This design was run with modified .lib files in place of the original ASAP7 PDK's. Gate delays, capacitances and power were changed (see the excerpt below), so these are not the results of the original ASAP7. The PDK's .lef, .gds and wire RC files are unchanged.

[src/rtl/prof_pkg.sv]
// Shared types and sizing helpers for the profiling event FIFO arbiter.
// Sizing functions are used in parameter port lists, so they must stay constant-evaluable.
package prof_pkg;

    typedef enum logic {
        ST_RUN   = 1'b0,
        ST_FLUSH = 1'b1
    } state_t;

    // Ceiling log2; returns 0 for values of 1 or less.
    function automatic int clog2(input int value);
        int result;
        result = 0;
        for (int i = 0; i < 31; i++) begin
            if ((1 << i) < value) begin
                result = i + 1;
            end
        end
        return result;
    endfunction

    function automatic int id_width(input int num_req);
        return (clog2(num_req) < 1) ? 1 : clog2(num_req);
    endfunction

    function automatic int entry_width(input int num_req, input int data_width);
        return id_width(num_req) + data_width;
    endfunction

endpackage

[src/rtl/prof_fifo.sv]
// Show-ahead FIFO: the head entry is readable combinationally while not empty.
// Pointers and count clear on the first clock edge seen with rst_n low.
module prof_fifo
    import prof_pkg::*;
#(
    parameter int SIZE       = 16,
    parameter int DATA_WIDTH = 34,
    localparam int AW        = (clog2(SIZE) < 1) ? 1 : clog2(SIZE),
    localparam int CW        = clog2(SIZE) + 1
) (
    input  logic                  clk,
    input  logic                  rst_n,
    input  logic                  enqueue,
    input  logic [DATA_WIDTH-1:0] back,
    input  logic                  dequeue,
    output logic [DATA_WIDTH-1:0] front,
    output logic                  empty,
    output logic                  full
);

    logic [DATA_WIDTH-1:0] mem [SIZE];
    logic [AW-1:0]         wr_ptr_reg;
    logic [AW-1:0]         rd_ptr_reg;
    logic [CW-1:0]         count_reg;
    logic                  do_enq;
    logic                  do_deq;

    assign empty  = (count_reg == '0);
    assign full   = (count_reg == CW'(SIZE));
    assign do_enq = enqueue && !full;
    assign do_deq = dequeue && !empty;
    assign front  = mem[rd_ptr_reg];

    // SIZE need not be a power of two, so pointers wrap explicitly.
    always_ff @(posedge clk) begin
        if (!rst_n) begin
            wr_ptr_reg <= '0;
            rd_ptr_reg <= '0;
            count_reg  <= '0;
        end else begin
            if (do_enq) begin
                wr_ptr_reg <= (wr_ptr_reg == AW'(SIZE - 1)) ? '0 : wr_ptr_reg + 1'b1;
            end
            if (do_deq) begin
                rd_ptr_reg <= (rd_ptr_reg == AW'(SIZE - 1)) ? '0 : rd_ptr_reg + 1'b1;
            end
            count_reg <= count_reg + CW'(do_enq) - CW'(do_deq);
        end
    end

    always_ff @(posedge clk) begin
        if (do_enq) begin
            mem[wr_ptr_reg] <= back;
        end
    end

endmodule

[src/rtl/prof_rr_arbiter.sv]
// Round-robin one-hot arbiter; the search starts at rr_ptr and the pointer
// moves to one past the winner whenever a grant is issued.
module prof_rr_arbiter
    import prof_pkg::*;
#(
    parameter int NUM_REQ = 4,
    localparam int IDW    = id_width(NUM_REQ)
) (
    input  logic               clk,
    input  logic               rst_n,
    input  logic [NUM_REQ-1:0] req_valid,
    input  logic               enable,
    output logic [NUM_REQ-1:0] grant,
    output logic [IDW-1:0]     grant_idx,
    output logic               grant_valid
);

    logic [IDW-1:0] rr_ptr_reg;
    logic [IDW-1:0] rr_ptr_next;
    logic [IDW-1:0] cand_idx [NUM_REQ];
    logic           win_found;

    // One extra bit holds rr_ptr + offset (at most 2*NUM_REQ-2) before the modulo.
    for (genvar gi = 0; gi < NUM_REQ; gi++) begin : g_cand
        logic [IDW:0] sum;
        assign sum = {1'b0, rr_ptr_reg} + (IDW + 1)'(gi);
        assign cand_idx[gi] = (sum >= (IDW + 1)'(NUM_REQ)) ?
                              IDW'(sum - (IDW + 1)'(NUM_REQ)) : sum[IDW-1:0];
    end

    always_comb begin
        win_found = 1'b0;
        grant_idx = '0;
        for (int k = 0; k < NUM_REQ; k++) begin
            if (!win_found && req_valid[cand_idx[k]]) begin
                win_found = 1'b1;
                grant_idx = cand_idx[k];
            end
        end
        grant_valid = win_found && enable;
        grant       = '0;
        rr_ptr_next = rr_ptr_reg;
        if (grant_valid) begin
            grant[grant_idx] = 1'b1;
            rr_ptr_next      = (grant_idx == IDW'(NUM_REQ - 1)) ? '0 : grant_idx + 1'b1;
        end
    end

    always_ff @(posedge clk or negedge rst_n) begin
        if (!rst_n) begin
            rr_ptr_reg <= '0;
        end else begin
            rr_ptr_reg <= rr_ptr_next;
        end
    end

endmodule

[src/rtl/prof_fifo_arbiter.sv]
// Shares one event FIFO among NUM_REQ profiling sources: round-robin enqueue,
// valid/ready drain and a flush sequencer, plus a high-water occupancy monitor.
module prof_fifo_arbiter
    import prof_pkg::*;
#(
    parameter int NUM_REQ    = 4,
    parameter int DATA_WIDTH = 32,
    parameter int FIFO_SIZE  = 16,
    localparam int IDW       = id_width(NUM_REQ),
    localparam int EW        = entry_width(NUM_REQ, DATA_WIDTH),
    localparam int HWW       = clog2(FIFO_SIZE) + 1
) (
    input  logic                          clk,
    input  logic                          rst_n,
    input  logic [NUM_REQ-1:0]            reqValid,
    input  logic [NUM_REQ*DATA_WIDTH-1:0] reqData,
    output logic [NUM_REQ-1:0]            reqReady,
    output logic                          outValid,
    output logic [EW-1:0]                 outData,
    input  logic                          outReady,
    input  logic                          flush,
    output logic                          flushDone,
    output logic                          busy,
    output logic [HWW-1:0]                highWater
);

    state_t          state_reg;
    state_t          state_next;
    logic [HWW-1:0]  occ_reg;
    logic [HWW-1:0]  occ_next;
    logic [HWW-1:0]  high_water_reg;
    logic [HWW-1:0]  high_water_next;
    logic            fifo_empty;
    logic            fifo_full;
    logic            fifo_deq;
    logic [EW-1:0]   fifo_front;
    logic [EW-1:0]   fifo_back;
    logic            arb_enable;
    logic [IDW-1:0]  grant_idx;
    logic            grant_valid;

    // rst_n gates the enables so outputs drop immediately, before the FIFO's edge-timed clear.
    assign arb_enable = rst_n && (state_reg == ST_RUN) && !flush && !fifo_full;
    assign fifo_back  = {grant_idx, reqData[grant_idx*DATA_WIDTH +: DATA_WIDTH]};

    prof_rr_arbiter #(
        .NUM_REQ (NUM_REQ)
    ) u_arb (
        .clk         (clk),
        .rst_n       (rst_n),
        .req_valid   (reqValid),
        .enable      (arb_enable),
        .grant       (reqReady),
        .grant_idx   (grant_idx),
        .grant_valid (grant_valid)
    );

    prof_fifo #(
        .SIZE       (FIFO_SIZE),
        .DATA_WIDTH (EW)
    ) u_fifo (
        .clk     (clk),
        .rst_n   (rst_n),
        .enqueue (grant_valid),
        .back    (fifo_back),
        .dequeue (fifo_deq),
        .front   (fifo_front),
        .empty   (fifo_empty),
        .full    (fifo_full)
    );

    always_comb begin
        state_next = state_reg;
        outValid   = 1'b0;
        fifo_deq   = 1'b0;
        flushDone  = 1'b0;
        busy       = 1'b0;
        case (state_reg)
            ST_RUN: begin
                outValid = rst_n && !fifo_empty;
                fifo_deq = outValid && outReady;
                if (flush) begin
                    state_next = ST_FLUSH;
                end
            end
            ST_FLUSH: begin
                busy     = 1'b1;
                fifo_deq = !fifo_empty;
                if (fifo_empty) begin
                    flushDone  = 1'b1;
                    state_next = ST_RUN;
                end
            end
        endcase
    end

    assign outData = outValid ? fifo_front : '0;

    // Occupancy mirror counts only the commits the FIFO will actually perform.
    assign occ_next        = occ_reg + HWW'(grant_valid) - HWW'(fifo_deq && !fifo_empty);
    assign high_water_next = (occ_next > high_water_reg) ? occ_next : high_water_reg;
    assign highWater       = high_water_reg;

    always_ff @(posedge clk or negedge rst_n) begin
        if (!rst_n) begin
            state_reg      <= ST_RUN;
            occ_reg        <= '0;
            high_water_reg <= '0;
        end else begin
            state_reg      <= state_next;
            occ_reg        <= occ_next;
            high_water_reg <= high_water_next;
        end
    end

endmodule

[config.mk]
export PLATFORM = asap7
export DESIGN_NAME = prof_fifo_arbiter
export DESIGN_NICKNAME = d
export VERILOG_FILES = /design/src/rtl/prof_pkg.sv /design/src/rtl/prof_fifo.sv /design/src/rtl/prof_rr_arbiter.sv /design/src/rtl/prof_fifo_arbiter.sv
export SDC_FILE = /design/constraint.sdc
export NUM_CORES = 1
export LEC_CHECK = 0
export BC_NLDM_LIB_FILES = /design/modified/asap7sc7p5t_AO_RVT_FF_nldm_211120.lib /design/modified/asap7sc7p5t_INVBUF_RVT_FF_nldm_220122.lib /design/modified/asap7sc7p5t_OA_RVT_FF_nldm_211120.lib /design/modified/asap7sc7p5t_SIMPLE_RVT_FF_nldm_211120.lib /design/modified/asap7sc7p5t_SEQ_RVT_FF_nldm_220123.lib
export BUFFER_PORTS_ARGS = -buffer_cell BUFx2_ASAP7_75t_R
export CAP_MARGIN = 25
export CELL_PAD_IN_SITES_DETAIL_PLACEMENT = 1
export CELL_PAD_IN_SITES_GLOBAL_PLACEMENT = 1
export CORE_MARGIN = 1
export CORE_UTILIZATION = 32
export CORNER = BC
export CTS_CLUSTER_DIAMETER = 25
export DETAILED_ROUTE_END_ITERATION = 8
export MAX_ROUTING_LAYER = M5
export PLACE_DENSITY = 0.58
export SLEW_MARGIN = 10
export SYNTH_ARGS = -nofsm -noshare
export SYNTH_HDL_FRONTEND = slang
export SYNTH_SLANG_ARGS = --single-unit
[constraint.sdc]
# times in ps, capacitances in fF
create_clock -name clk -period 1140 [get_ports clk]
set_clock_uncertainty 5 [all_clocks]
set_input_delay 285 -clock clk [delete_from_list [all_inputs] [get_ports clk]]
set_output_delay 285 -clock clk [all_outputs]
set_load 10 [all_outputs]
[asap7_excerpts/config.mk]
# Excerpt of asap7/config.mk
# A value set with ?= is a default, which the design's own settings replace.
export DONT_USE_CELLS          = *x1p*_ASAP7* *xp*_ASAP7*
export DONT_USE_CELLS          += SDF* ICG*
export PLACE_DENSITY ?= 0.60
export MIN_ROUTING_LAYER       ?= M2
export MIN_CLK_ROUTING_LAYER   ?= M4
export MAX_ROUTING_LAYER       ?= M7
[asap7_excerpts/tech.lef]
# Excerpt of asap7/lef/asap7_tech_1x_201209.lef
LAYER M2
  TYPE ROUTING ;
  DIRECTION HORIZONTAL ;
  WIDTH 0.018 ;
  PITCH 0.045 0.036 ;
END M2
LAYER M3
  TYPE ROUTING ;
  DIRECTION VERTICAL ;
  PITCH 0.036 ;
  WIDTH 0.018 ;
END M3
LAYER M4
  TYPE ROUTING ;
  DIRECTION HORIZONTAL ;
  PITCH 0.048 ;
  WIDTH 0.024 ;
END M4
LAYER M5
  TYPE ROUTING ;
  DIRECTION VERTICAL ;
  PITCH 0.048 ;
  WIDTH 0.024 ;
END M5
LAYER M6
  TYPE ROUTING ;
  DIRECTION HORIZONTAL ;
  PITCH 0.064 ;
  WIDTH 0.032 ;
END M6
LAYER M7
  TYPE ROUTING ;
  DIRECTION VERTICAL ;
  PITCH 0.064 ;
  WIDTH 0.032 ;
  TYPE ROUTING ;
  DIRECTION VERTICAL ;
END M7
# Excerpt of asap7/lef/asap7sc7p5t_28_R_1x_220121a.lef
SITE asap7sc7p5t
  CLASS CORE ;
  SIZE 0.054 BY 0.270 ;
END asap7sc7p5t
[asap7_excerpts/setRC.tcl]
# Excerpt of asap7/setRC.tcl
# Resistance in kohm and capacitance in fF, per um of wire. Final timing uses extracted values instead.
set_layer_rc -layer M2 -resistance 4.62311E-02 -capacitance 1.84542E-01
set_layer_rc -layer M3 -resistance 3.63251E-02 -capacitance 1.53955E-01
set_layer_rc -layer M4 -resistance 2.03083E-02 -capacitance 1.89434E-01
set_layer_rc -layer M5 -resistance 1.93005E-02 -capacitance 1.71593E-01
set_layer_rc -layer M6 -resistance 1.18619E-02 -capacitance 1.76146E-01
set_layer_rc -layer M7 -resistance 1.25311E-02 -capacitance 1.47030E-01
set_wire_rc -signal -resistance 3.23151E-02 -capacitance 1.73323E-01
set_wire_rc -clock -resistance 5.13971E-02 -capacitance 1.44549E-01
[asap7_excerpts/modified/cells.lib]
/* modified .lib (not the original values) */
/* Excerpt of the modified library that the flow read. Cells: for some kinds of gate, the type with
   the most instances after synthesis of run 1. It also covers part of the worst setup path after
   synthesis of run 1. Delay tables are given for some arcs of that path, cut to the rows and
   columns near its slews and loads. Of an arc's conditions, only those that set its delay on the
   path are kept. The other tables are samples, cut to their first index points. All files have the
   units and conditions of the first. Everything else is left out. */
/* /design/modified/asap7sc7p5t_AO_RVT_FF_nldm_211120.lib (modified) */
library (asap7sc7p5t_AO_RVT_FF_nldm_211120) {
  delay_model : table_lookup;
  capacitive_load_unit (1,ff);
  leakage_power_unit : "1pW";
  time_unit : "1ps";
  voltage_unit : "1V";
  input_threshold_pct_fall : 50;
  input_threshold_pct_rise : 50;
  nom_voltage : 0.77;
  output_threshold_pct_fall : 50;
  output_threshold_pct_rise : 50;
  slew_lower_threshold_pct_fall : 10;
  slew_lower_threshold_pct_rise : 10;
  slew_upper_threshold_pct_fall : 90;
  slew_upper_threshold_pct_rise : 90;
  lu_table_template (delay_template_7x7_x1) {
    variable_1 : input_net_transition;
    variable_2 : total_output_net_capacitance;
  }
  cell (AO21x1_ASAP7_75t_R) {
    area : 0.08748;
    leakage_power () {
      value : 74.6337;
    }
    pin (Y) {
      direction : output;
      function : "(A1 * A2) + (B)";
      max_capacitance : 46.08;
    }
    pin (A1) {
      direction : input;
      capacitance : 0.415405;
    }
    pin (A2) {
      direction : input;
      capacitance : 0.424896;
    }
    pin (B) {
      direction : input;
      capacitance : 0.42509;
    }
  }
  cell (AO22x1_ASAP7_75t_R) {
    area : 0.13122;
    pin (Y) {
      direction : output;
      function : "(A1 * A2) + (B1 * B2)";
      max_capacitance : 46.08;
      timing () {
        related_pin : "A2";
        timing_sense : positive_unate;
        timing_type : combinational;
        when : "(A1 * !B1 * B2)";
        cell_fall (delay_template_7x7_x1) {
          index_1 ("5, 10");
          index_2 ("0.72, 1.44");
          values ( \
            "24.0056, 27.1971", \
            "25.5306, 28.73" \
          );
        }
      }
      timing () {
        related_pin : "B1";
        timing_sense : positive_unate;
        timing_type : combinational;
        when : "(!A1 * A2 * B2)";
        cell_fall (delay_template_7x7_x1) {
          index_1 ("5, 10");
          index_2 ("0.72, 1.44, 2.88");
          values ( \
            "24.3478, 27.5692, 32.9959", \
            "26.2525, 29.4674, 34.9124" \
          );
        }
      }
    }
    pin (A1) {
      direction : input;
      capacitance : 0.278131;
    }
    pin (A2) {
      direction : input;
      capacitance : 0.302232;
    }
    pin (B1) {
      direction : input;
      capacitance : 0.294456;
    }
    pin (B2) {
      direction : input;
      capacitance : 0.312306;
    }
  }
  cell (AOI21x1_ASAP7_75t_R) {
    area : 0.11664;
    pin (Y) {
      direction : output;
      function : "(!A1 * !B) + (!A2 * !B)";
      max_capacitance : 23.04;
      timing () {
        related_pin : "B";
        timing_sense : negative_unate;
        timing_type : combinational;
        when : "(A1 * !A2)";
        cell_rise (delay_template_7x7_x1) {
          index_1 ("5, 10, 20");
          index_2 ("1.44, 2.88, 5.76");
          values ( \
            "12.8796, 17.9914, 27.9742", \
            "14.9091, 19.9905, 30.0223", \
            "18.8424, 24.3192, 34.3962" \
          );
        }
      }
    }
    pin (A1) {
      direction : input;
      capacitance : 0.830659;
    }
    pin (A2) {
      direction : input;
      capacitance : 0.730146;
    }
    pin (B) {
      direction : input;
      capacitance : 0.831885;
    }
  }
}
/* /design/modified/asap7sc7p5t_INVBUF_RVT_FF_nldm_220122.lib (modified) */
library (asap7sc7p5t_INVBUF_RVT_FF_nldm_211120) {
  lu_table_template (delay_template_7x7_x1) {
    variable_1 : input_net_transition;
    variable_2 : total_output_net_capacitance;
  }
  power_lut_template (power_template_7x7_x1) {
    variable_1 : input_transition_time;
    variable_2 : total_output_net_capacitance;
  }
  cell (BUFx2_ASAP7_75t_R) {
    area : 0.0729;
    leakage_power () {
      value : 60.0152;
    }
    pin (Y) {
      direction : output;
      function : "A";
      max_capacitance : 92.16;
      timing () {
        related_pin : "A";
        timing_sense : positive_unate;
        timing_type : combinational;
        cell_rise (delay_template_7x7_x1) {
          index_1 ("10, 20, 40, 80");
          index_2 ("1.44, 2.88, 5.76");
          values ( \
            "10.4938, 12.1778, 15.1734", \
            "12.4886, 14.1621, 17.1502", \
            "15.1969, 16.9243, 19.9222", \
            "18.6908, 20.5141, 23.5821" \
          );
        }
      }
      internal_power () {
        related_pin : "A";
        rise_power (power_template_7x7_x1) {
          index_1 ("5, 10");
          index_2 ("1.44, 2.88");
          values ( \
            "0.214042, 0.22381", \
            "0.207635, 0.21614" \
          );
        }
      }
    }
    pin (A) {
      direction : input;
      capacitance : 0.473174;
    }
  }
  cell (INVx1_ASAP7_75t_R) {
    area : 0.04374;
    leakage_power () {
      value : 32.9424;
    }
    pin (Y) {
      direction : output;
      function : "!A";
      max_capacitance : 46.08;
      timing () {
        related_pin : "A";
        timing_sense : negative_unate;
        timing_type : combinational;
        cell_fall (delay_template_7x7_x1) {
          index_1 ("5, 10, 20");
          index_2 ("0.72, 1.44, 2.88");
          values ( \
            "4.27114, 5.8047, 8.85371", \
            "5.37849, 7.22241, 10.3464", \
            "6.77167, 9.24578, 13.0666" \
          );
        }
      }
    }
    pin (A) {
      direction : input;
      capacitance : 0.622182;
    }
  }
}
/* /design/modified/asap7sc7p5t_OA_RVT_FF_nldm_211120.lib (modified) */
library (asap7sc7p5t_OA_RVT_FF_nldm_211120) {
  lu_table_template (delay_template_7x7_x1) {
    variable_1 : input_net_transition;
    variable_2 : total_output_net_capacitance;
  }
  cell (OA21x2_ASAP7_75t_R) {
    area : 0.10206;
    leakage_power () {
      value : 97.0823;
    }
    pin (Y) {
      direction : output;
      function : "(A1 * B) + (A2 * B)";
      max_capacitance : 92.16;
      timing () {
        related_pin : "A1";
        timing_sense : positive_unate;
        timing_type : combinational;
        cell_rise (delay_template_7x7_x1) {
          index_1 ("5, 10, 20");
          index_2 ("1.44, 2.88, 5.76");
          values ( \
            "13.2553, 15.4, 19.0736", \
            "14.4939, 16.6391, 20.3099", \
            "16.8685, 18.9916, 22.655" \
          );
        }
      }
    }
    pin (A1) {
      direction : input;
      capacitance : 0.593623;
    }
    pin (A2) {
      direction : input;
      capacitance : 0.62255;
    }
    pin (B) {
      direction : input;
      capacitance : 0.610868;
    }
  }
}
/* /design/modified/asap7sc7p5t_SIMPLE_RVT_FF_nldm_211120.lib (modified) */
library (asap7sc7p5t_SIMPLE_RVT_FF_nldm_250407) {
  lu_table_template (delay_template_7x7) {
    variable_1 : input_net_transition;
    variable_2 : total_output_net_capacitance;
  }
  power_lut_template (power_template_7x7) {
    variable_1 : input_transition_time;
    variable_2 : total_output_net_capacitance;
  }
  cell (AND2x2_ASAP7_75t_R) {
    area : 0.08748;
    cell_leakage_power : 45.6947;
    leakage_power () {
      value : 45.6947;
    }
    pin (Y) {
      direction : output;
      function : "(A * B)";
      max_capacitance : 92.16;
    }
    pin (A) {
      direction : input;
      capacitance : 0.390214;
    }
    pin (B) {
      direction : input;
      capacitance : 0.398138;
    }
  }
  cell (AND3x1_ASAP7_75t_R) {
    area : 0.08748;
    pin (Y) {
      direction : output;
      function : "(A * B * C)";
      max_capacitance : 46.08;
      timing () {
        related_pin : "C";
        timing_sense : positive_unate;
        timing_type : combinational;
        cell_rise (delay_template_7x7) {
          index_1 ("5, 10, 20, 40");
          index_2 ("5.76, 11.52");
          values ( \
            "33.4783, 49.3324", \
            "34.1645, 50.0367", \
            "35.448, 51.3169", \
            "37.5276, 53.4709" \
          );
        }
      }
    }
    pin (A) {
      direction : input;
      capacitance : 0.450792;
    }
    pin (B) {
      direction : input;
      capacitance : 0.422588;
    }
    pin (C) {
      direction : input;
      capacitance : 0.445338;
    }
  }
  cell (FAx1_ASAP7_75t_R) {
    area : 0.20412;
    cell_leakage_power : 75.6236;
    leakage_power () {
      value : 75.6236;
    }
    pin (CON) {
      direction : output;
      function : "(!A * !B) + (!A * !CI) + (!B * !CI)";
      max_capacitance : 46.08;
      timing () {
        related_pin : "A";
        timing_sense : negative_unate;
        timing_type : combinational;
        cell_rise (delay_template_7x7) {
          index_1 ("5, 10, 20");
          index_2 ("0.72, 1.44, 2.88");
          values ( \
            "10.675, 13.5478, 19.2301", \
            "11.7043, 14.5867, 20.2858", \
            "13.5871, 16.4694, 22.1829" \
          );
        }
      }
    }
    pin (SN) {
      direction : output;
      function : "(A * B * !CI) + (A * !B * CI) + (!A * B * CI) + (!A * !B * !CI)";
      max_capacitance : 46.08;
    }
    pin (A) {
      direction : input;
      capacitance : 1.87982;
    }
    pin (B) {
      direction : input;
      capacitance : 2.06262;
    }
    pin (CI) {
      direction : input;
      capacitance : 1.51919;
    }
  }
  cell (NAND2x1_ASAP7_75t_R) {
    area : 0.08748;
    cell_leakage_power : 78.8646;
    leakage_power () {
      value : 78.8646;
    }
    pin (Y) {
      direction : output;
      function : "(!A) + (!B)";
      max_capacitance : 46.08;
      timing () {
        related_pin : "A";
        timing_sense : negative_unate;
        timing_type : combinational;
        cell_rise (delay_template_7x7) {
          index_1 ("5, 10, 20");
          index_2 ("0.72, 1.44");
          values ( \
            "8.29779, 10.4402", \
            "10.0516, 12.2068", \
            "13.1549, 15.7193" \
          );
        }
      }
      internal_power () {
        related_pin : "B";
        rise_power (power_template_7x7) {
          index_1 ("5, 10");
          index_2 ("0.72, 1.44");
          values ( \
            "0.279711, 0.305815", \
            "0.255113, 0.277761" \
          );
        }
      }
    }
    pin (A) {
      direction : input;
      capacitance : 0.949502;
    }
    pin (B) {
      direction : input;
      capacitance : 0.950884;
    }
  }
  cell (NOR2x1_ASAP7_75t_R) {
    area : 0.08748;
    cell_leakage_power : 35.7809;
    leakage_power () {
      value : 35.7809;
    }
    pin (Y) {
      direction : output;
      function : "(!A * !B)";
      max_capacitance : 46.08;
      timing () {
        related_pin : "A";
        timing_sense : negative_unate;
        timing_type : combinational;
        cell_rise (delay_template_7x7) {
          index_1 ("5, 10, 20");
          index_2 ("0.72, 1.44");
          values ( \
            "5.56019, 7.10824", \
            "6.55892, 8.15638", \
            "7.8456, 9.75021" \
          );
        }
      }
    }
    pin (A) {
      direction : input;
      capacitance : 0.904235;
    }
    pin (B) {
      direction : input;
      capacitance : 0.916478;
    }
  }
  cell (OR3x1_ASAP7_75t_R) {
    area : 0.08748;
    cell_leakage_power : 42.956;
    leakage_power () {
      value : 42.956;
    }
    pin (Y) {
      direction : output;
      function : "(A) + (B) + (C)";
      max_capacitance : 46.08;
      timing () {
        related_pin : "A";
        timing_sense : positive_unate;
        timing_type : combinational;
        cell_rise (delay_template_7x7) {
          index_1 ("5, 10");
          index_2 ("0.72, 1.44");
          values ( \
            "13.1809, 15.9273", \
            "15.0377, 17.7875" \
          );
        }
      }
    }
    pin (A) {
      direction : input;
      capacitance : 0.496808;
    }
    pin (B) {
      direction : input;
      capacitance : 0.466022;
    }
    pin (C) {
      direction : input;
      capacitance : 0.491164;
    }
  }
  cell (TIEHIx1_ASAP7_75t_R) {
    area : 0.04374;
    cell_leakage_power : 0.622689;
    leakage_power () {
      value : 0.622689;
    }
    pin (H) {
      direction : output;
      function : "1";
    }
  }
  cell (XNOR2x2_ASAP7_75t_R) {
    area : 0.16038;
    cell_leakage_power : 160.54;
    leakage_power () {
      value : 160.54;
    }
    pin (Y) {
      direction : output;
      function : "(A * B) + (!A * !B)";
      max_capacitance : 92.16;
      timing () {
        related_pin : "A";
        timing_sense : non_unate;
        timing_type : combinational;
        cell_rise (delay_template_7x7) {
          index_1 ("5, 10");
          index_2 ("1.44, 2.88, 5.76");
          values ( \
            "19.4912, 21.6225, 25.4491", \
            "20.5773, 22.7137, 26.5364" \
          );
        }
      }
    }
    pin (A) {
      direction : input;
      capacitance : 0.76839;
    }
    pin (B) {
      direction : input;
      capacitance : 0.720181;
    }
  }
}
/* /design/modified/asap7sc7p5t_SEQ_RVT_FF_nldm_220123.lib (modified) */
library (asap7sc7p5t_SEQ_RVT_FF_nldm_220123) {
  lu_table_template (delay_template_7x7) {
    variable_1 : input_net_transition;
    variable_2 : total_output_net_capacitance;
  }
  power_lut_template (passive_power_template_7x1) {
    variable_1 : input_transition_time;
  }
  cell (DFFHQNx1_ASAP7_75t_R) {
    area : 0.2916;
    leakage_power () {
      value : 79.8699;
    }
    pin (QN) {
      direction : output;
      function : "IQN";
      max_capacitance : 46.08;
      timing () {
        related_pin : "CLK";
        timing_sense : non_unate;
        timing_type : rising_edge;
        cell_rise (delay_template_7x7) {
          index_1 ("5, 10");
          index_2 ("0.72, 1.44");
          values ( \
            "40.8434, 44.8743", \
            "42.7466, 46.7294" \
          );
        }
      }
    }
    pin (CLK) {
      direction : input;
      capacitance : 0.422828;
      internal_power () {
        when : "(!D * !QN)";
        fall_power (passive_power_template_7x1) {
          index_1 ("5, 10, 20");
          values ( \
            "0.94162, 0.934019, 0.927255" \
          );
        }
      }
    }
    pin (D) {
      direction : input;
      capacitance : 0.503293;
    }
    ff (IQN,IQNN) {
      clocked_on : "CLK";
      next_state : "!D";
    }
  }
}
Results with the modified .lib:
# The excerpt's cells in the synthesized netlist of run 1
# synth_cell_usage
cell	n	area_um2
BUFx2	647	47.166
DFFHQNx1	561	163.588
NAND2x1	483	42.253
AO21x1	391	34.205
NOR2x1	352	30.793
INVx1	305	13.341
OA21x2	275	28.066
OR3x1	174	15.222
AND2x2	111	9.710
AND3x1	89	7.786
XNOR2x2	10	1.604
AOI21x1	6	0.700
AO22x1	4	0.525
FAx1	2	0.408
TIEHIx1	1	0.044
types not in the excerpt (18)	324	41.407
all cells	3735	436.817

# Cell delays on the worst setup path before layout of run 1
# Ideal clock, no wire load.
# synth_launch
path_kind	input-to-output
port_arrival_ps	285.0
# synth_arcs
cell	pins	edges	input_transition_ps	fanout	output_load_fF	cell_delay_ps	out_arrival_ps
INVx1	A to Y	rise to fall	0.0	2	0.60	3.0	288.0
AO22x1	A2 to Y	fall to fall	3.2	1	0.29	21.6	309.5
AO22x1	B1 to Y	fall to fall	8.9	2	1.26	28.2	337.7
AOI21x1	B to Y	fall to rise	14.6	8	3.71	24.9	362.6
BUFx2	A to Y	rise to rise	39.3	10	4.46	18.5	381.1
BUFx2	A to Y	rise to rise	12.4	10	4.72	14.6	395.7
AND3x1	C to Y	rise to rise	12.4	1	10.00	46.2	441.9
# synth_path_end
arrival_time_ps	441.9
required_time_ps	850.0
slack_ps	408.1

Results with the modified .lib:
==> run summary, run 1 <==
Max Cap Viol: 0
Min Tclk post-route: 780.8 ps
Synth Instances: 3,735
Share of cells above drive strength 1: 0.2904
Root buf cell: BUFx8
Max stage delay on crit path: 82 ps
Setup slack after layout: 359.2 ps
Clk sinks: 574
Area Overhead vs Synth: -1.339%
FMAX: 1281 MHz
Place WS: 353.2 ps
CTS hold repair buffers: 0
Post-synth top area share: 0.3745
Reg clk slew, reported paths: 9 ps
Crit path DAT: 491 ps
Maximum VDD drop: 1.844 mV
RSZ-0062 raised after global routing: no
Crit end category: output pin
Hold WS: 43.92 ps
Area of placed instances: 417.6 um2
Buf/Inv on CP: 3
WL M2: 4.936 mm
Total track usage: 0.1018
Area contributors post-synth: DFFHQNx1, BUFx2, NAND2x1
Pwr Density: 6373 mW/mm2
Leading area contributor after synthesis: DFFHQNx1
Global-route wire length before repair: 14.88 mm
# rows: 136
Setup violations, final: 0
Commonest non-fill, non-tap cells in the layout: DFFHQNx1, NAND2x1, AO21x1
Setup Total Neg Slack: 0 ps
Max-Slew Margin vs Limit: 0.2139
Commonest non-fill, non-tap cell in the layout: DFFHQNx1
Overall Power: 2.747 mW
Buffers added on ports: 181
Flops & latches, synth: 574
Post-CTS Setup Inserts: 0
DR vias: 27,520
Cell Area, Synth: 436.8 um2
CTS resizes: 0
Crit path max fanout: 70
TritonRoute pass-1 iters: 3
Max reg flops: 544
Leak Pwr: 223.5 nW
Largest net degree at the start of global routing: 149
Crit path kind: in -> out
YS warnings: 1
Slowest-stage cell, CP: AO21x2
Crit path max-delay family: compound AO/OA/AOI/OAI gates
Number of diodes: 0
Reg with most FFs: u_fifo.mem
Class of the worst hold path: reg -> reg
Final GP Congestion: 0.5619
Chip height: 38.95 um
Final net count: 3,482
DR iter-0 viols: 614
CTS tree: built
Period utilisation layout: 0.6850
Final instance area: 431.0 um2
Req. time, crit path: 850 ps
Sequential fraction of the synthesis area: 0.3858
Vias in the first global route: 25,420
Routed vias/inst: 7.420
Core area: 0.001354 mm2
Worst-Skew Late Latency: 51 ps
Die span in x: 38.95 um
Starting Density: 0.3225
DIE AREA: 0.001517 mm2
Post-route DRC: 0
Hold Vio Cnt, Final: 0
M3 WL post-DR: 4.574 mm
Worst-margin pin slew: 251.5 ps
I/O Pins: 182
Antenna-violating nets left: 0
Status: complete, no violations
# H-tree levels: 2
Detailed-route wire length: 10.13 mm
Distinct cells, synth: 33
Worst-path cell chain: BUFx2 -> INVx1 -> AO22x1 -> AO22x1 -> AO21x2 -> AND3x1 -> BUFx2
DR WL M4: 494 um
Syn_area_per_cell: 0.1170 um2
Total grt overflow: 0
Post-DR wirelength/cell: 2.730 um
CP Launch Type: primary input
CTS max path bufs: 3
Final count of pins violating max slew: 0
Total CTS buffers: 34
Hpwl dp: 5.860 mm
==> worst paths after layout <==
| check | end | depth (start not counted) | slack, ps | from |
|---|---|---|---|---|
| worst min register to register | u_fifo.mem[9][7] | 2 | 44 | u_fifo.mem[9][7] |
| max in group asynchronous | u_arb.rr_ptr_reg[0] | 1 | 886 | rst_n |
| min in group asynchronous | highWater[4] | 1 | 227 | rst_n |
| worst min-delay path | u_fifo.mem[9][7] | 2 | 44 | u_fifo.mem[9][7] |
| worst max-delay path | reqReady[2] | 7 | 359 | reqValid[3] |
| worst max register to register | highWater[2] | 13 | 712 | u_fifo.count_reg[2] |
==> cell type report <==
class,instances,area (um2)
tie cells,13,0.5686
fillers,7517,923.3
flip-flops and latches,574,168.6
multi-input cells,2202,207.7
well taps,341,9.944
inverters,305,13.37
clock buffers,48,12.00
repair buffers,214,17.71
clock inverters,12,1.079
==> cells by family (layout without fill, tap and decap cells) <==
family,count (synthesis),count (layout),share of synthesized area
fa+ha+maj,2,2,0.0009346
buf+inv,958,579,0.1399
compound gates,956,956,0.2209
other cells,1,13,0.0001001
flops,574,574,0.3858
simple gates,1233,1233,0.2484
xor+xnor,11,11,0.004039
==> worst reg2reg max path, stage delays in order, from the launching register on <==
cell and delay (ps):
DFFHQNx1 61, AND5x2 39, AOI21x1 20, OR3x1 40, AO21x1 34, FAx1 23
INVx1 7, OR4x1 37, AND3x1 20, OR2x2 26, AND2x2 15, AO221x1 52
NAND2x1 17, OA21x2 14
==> report_power, final <==
| part | total [mW] | internal [mW] | leakage [nW] | switching [mW] |
|---|---|---|---|---|
| Clock | 0.522 | 0.279 | 8.65 | 0.243 |
| Combinational | 1.05 | 0.558 | 176 | 0.489 |
| Sequential | 1.18 | 1.12 | 38.7 | 0.0565 |
| Total | 2.75 | 1.96 | 224 | 0.788 |
==> synth_stat cells, drive strengths merged <==
| cell type | count |
|---|---|
| BUF | 653 |
| DFFHQN | 561 |
| NAND2 | 483 |
| AO21 | 393 |
| NOR2 | 352 |
| INV | 305 |
| OA21 | 275 |
| OA211 | 273 |
| OR3 | 174 |
| AND2 | 111 |
| AND3 | 90 |
| DFFASRHQN | 13 |
| XNOR2 | 10 |
| OR2 | 7 |
| OR4 | 7 |
| AOI21 | 6 |
| AND5 | 4 |
| AO22 | 4 |
| AND4 | 2 |
| FA | 2 |
| NAND3 | 2 |
| OA31 | 2 |
| AO221 | 1 |
| AO31 | 1 |
| NOR3 | 1 |
| OAI21 | 1 |
| TIEHI | 1 |
| XOR2 | 1 |
==> through the flow <==
step / cells / util
after global routing: 3709 / 0.3182
after floorplan: 3747 / -
after detailed placement: 3648 / 0.3083
after CTS: 3708 / 0.3180
after global placement: 3643 / 0.3072
final: 3709 / 0.3182
==> layer usage <==
layer	GRT usage	vias to the layer above	share of wire
M1	-	11000	-
M2	0.2043	15630	0.49
M3	0.1507	788	0.45
M4	0.01771	95	0.049
M5	0.008609	0	0.012
M6	-	0	0
M7	-	-	0
Note: power is estimated with default switching activity, not from simulation.
==> run 2, diff against run 1 <==
--- a/config.mk
+++ b/config.mk
@@ -16,7 +16,7 @@
 export CTS_CLUSTER_DIAMETER = 25
 export DETAILED_ROUTE_END_ITERATION = 8
 export MAX_ROUTING_LAYER = M5
-export PLACE_DENSITY = 0.58
+export PLACE_DENSITY = 0.6
 export SLEW_MARGIN = 10
 export SYNTH_ARGS = -nofsm -noshare
 export SYNTH_HDL_FRONTEND = slang
==> constraint.sdc (replaced) <==
# times in ps, capacitances in fF
create_clock -name clk -period 700 [get_ports clk]
set_clock_uncertainty 5 [all_clocks]
set_input_delay 175 -clock clk [delete_from_list [all_inputs] [get_ports clk]]
set_output_delay 175 -clock clk [all_outputs]
set_load 10 [all_outputs]
Results with the modified .lib:
==> run summary, run 2 (synthesis results as in run 1) <==
Worst-margin pin slew: 216.5 ps
I/O Pins: 182
CTS resizes: 0
Area of placed instances: 417.7 um2
FMAX: 1802 MHz
Max Cap Viol: 0
Period utilisation layout: 0.7926
Setup Total Neg Slack: 0 ps
Total track usage: 0.1015
Core area: 0.001354 mm2
Antenna-violating nets left: 0
Total grt overflow: 0
Leak Pwr: 224.1 nW
RSZ-0062 raised after global routing: no
Chip height: 38.95 um
Crit end category: output pin
Routed vias/inst: 7.442
Status: complete, no violations
Final GP Congestion: 0.5704
Vias in the first global route: 25,350
Final count of pins violating max slew: 0
CTS hold repair buffers: 0
CTS max path bufs: 3
Number of diodes: 0
TritonRoute pass-1 iters: 4
Post-CTS Setup Inserts: 0
Post-route DRC: 0
Maximum VDD drop: 3.260 mV
Crit path max fanout: 136
Hold Path Depth: 2
Post-DR wirelength/cell: 2.732 um
Buf/Inv on CP: 2
Starting Density: 0.3225
Root buf cell: BUFx8
Area Overhead vs Synth: -1.275%
Final instance area: 431.2 um2
DIE AREA: 0.001517 mm2
# H-tree levels: 1
CTS tree: built
Commonest non-fill, non-tap cell in the layout: DFFHQNx1
Setup violations, final: 0
Reg clk slew, reported paths: 10 ps
DR vias: 27,640
Reg with most FFs: u_fifo.mem
Largest net degree at the start of global routing: 137
Worst-Skew Late Latency: 55 ps
DR iter-0 viols: 471
Max reg flops: 544
Die span in x: 38.95 um
Final net count: 3,487
Buffers added on ports: 181
FF-to-FF path depth: 13
FILL cells: 7,470
Min Tclk post-route: 554.9 ps
Worst-path cell chain: BUFx6f -> OA211x2 -> OR3x1 -> AND3x1 -> OA21x2 -> BUFx2
Commonest non-fill, non-tap cells in the layout: DFFHQNx1, NAND2x1, AO21x1
Global-route wire length before repair: 14.92 mm
Place WS: 150.1 ps
Class of the worst hold path: reg -> reg
Max stage delay on crit path: 92 ps
Crit path max-delay family: flip-flops
Multi-input logic area: 207.7 um2
Slowest-stage cell, CP: DFFHQNx3
Setup slack after layout: 145.1 ps
Pwr Density: 10,410 mW/mm2
Max-Slew Margin vs Limit: 0.3234
Req. time, crit path: 520 ps
Detailed-route wire length: 10.15 mm
# rows: 136
Overall Power: 4.491 mW
Hold Vio Cnt, Final: 0
Fin cells: 3,714
CP Launch Type: register
Share of cells above drive strength 1: 0.2914
Clk sinks: 574
Logic depth of the worst setup path including buffers: 6
Placed insts: 3,656
Reg area: 168.6 um2
Crit path DAT: 375 ps
Crit path kind: reg -> out
Hpwl dp: 6.032 mm
Total CTS buffers: 31
-- run 2: cell count changes in the layout (fill, tap and decap cells not counted), sizes merged --
cell | previous run | this run
CKINVDC | 1 | 0
BUF | 262 | 265
INV | 316 | 319
-- run 2: worst paths after layout --
kind / slack [ps] / endpoint / start
max: 145 / outData[25] / register
min: 44 / u_fifo.mem[7][0] / u_fifo.mem[7][0]
max in group asynchronous: 556 / occ_reg[4] / rst_n
max reg2reg: 271 / highWater[3] / u_fifo.count_reg[2]
min in group asynchronous: 109 / highWater[2] / rst_n
min reg2reg: 44 / u_fifo.mem[7][0] / u_fifo.mem[7][0]
-- run 2: layout make-up --
class                   count  area share
repair buffers            222     0.04135
flip-flops and latches    574      0.3909
inverters                 305     0.03100
multi-input cells        2202      0.4816
tie cells                  13    0.001319
clock buffers              43     0.02840
clock inverters            14    0.002299
well taps                 341     0.02306
-- run 2: metrics by stage --
step	util	hold slack, ps
global placement	0.3082	43.54
finish	0.3184	43.96
floorplan	-	42.56
CTS	0.3182	44.12
detailed placement	0.3084	43.46
global route	0.3184	44.78
-- run 2: power breakdown --
part	leakage, nW	switching (mW)	total (mW)	internal, mW
clock network	9.08	0.394	0.870	0.476
registers	38.7	0.0859	1.91	1.82
logic	176	0.808	1.71	0.904
-- run 2: metal layers --
| layer | up-vias | GRT usage | routed length [um] |
|---|---|---|---|
| M1 | 11010 | - | - |
| M2 | 15690 | 0.2045 | 4909 |
| M3 | 849 | 0.1525 | 4612 |
| M4 | 89 | 0.01468 | 526 |
| M5 | 0 | 0.007620 | 99 |
| M6 | 0 | - | 0 |
| M7 | - | - | 0 |
-- run 2: worst min-delay path: stages, from the launching register on --
cell      delay, ps
DFFHQNx1         45
NAND2x1           8
OA21x2           10
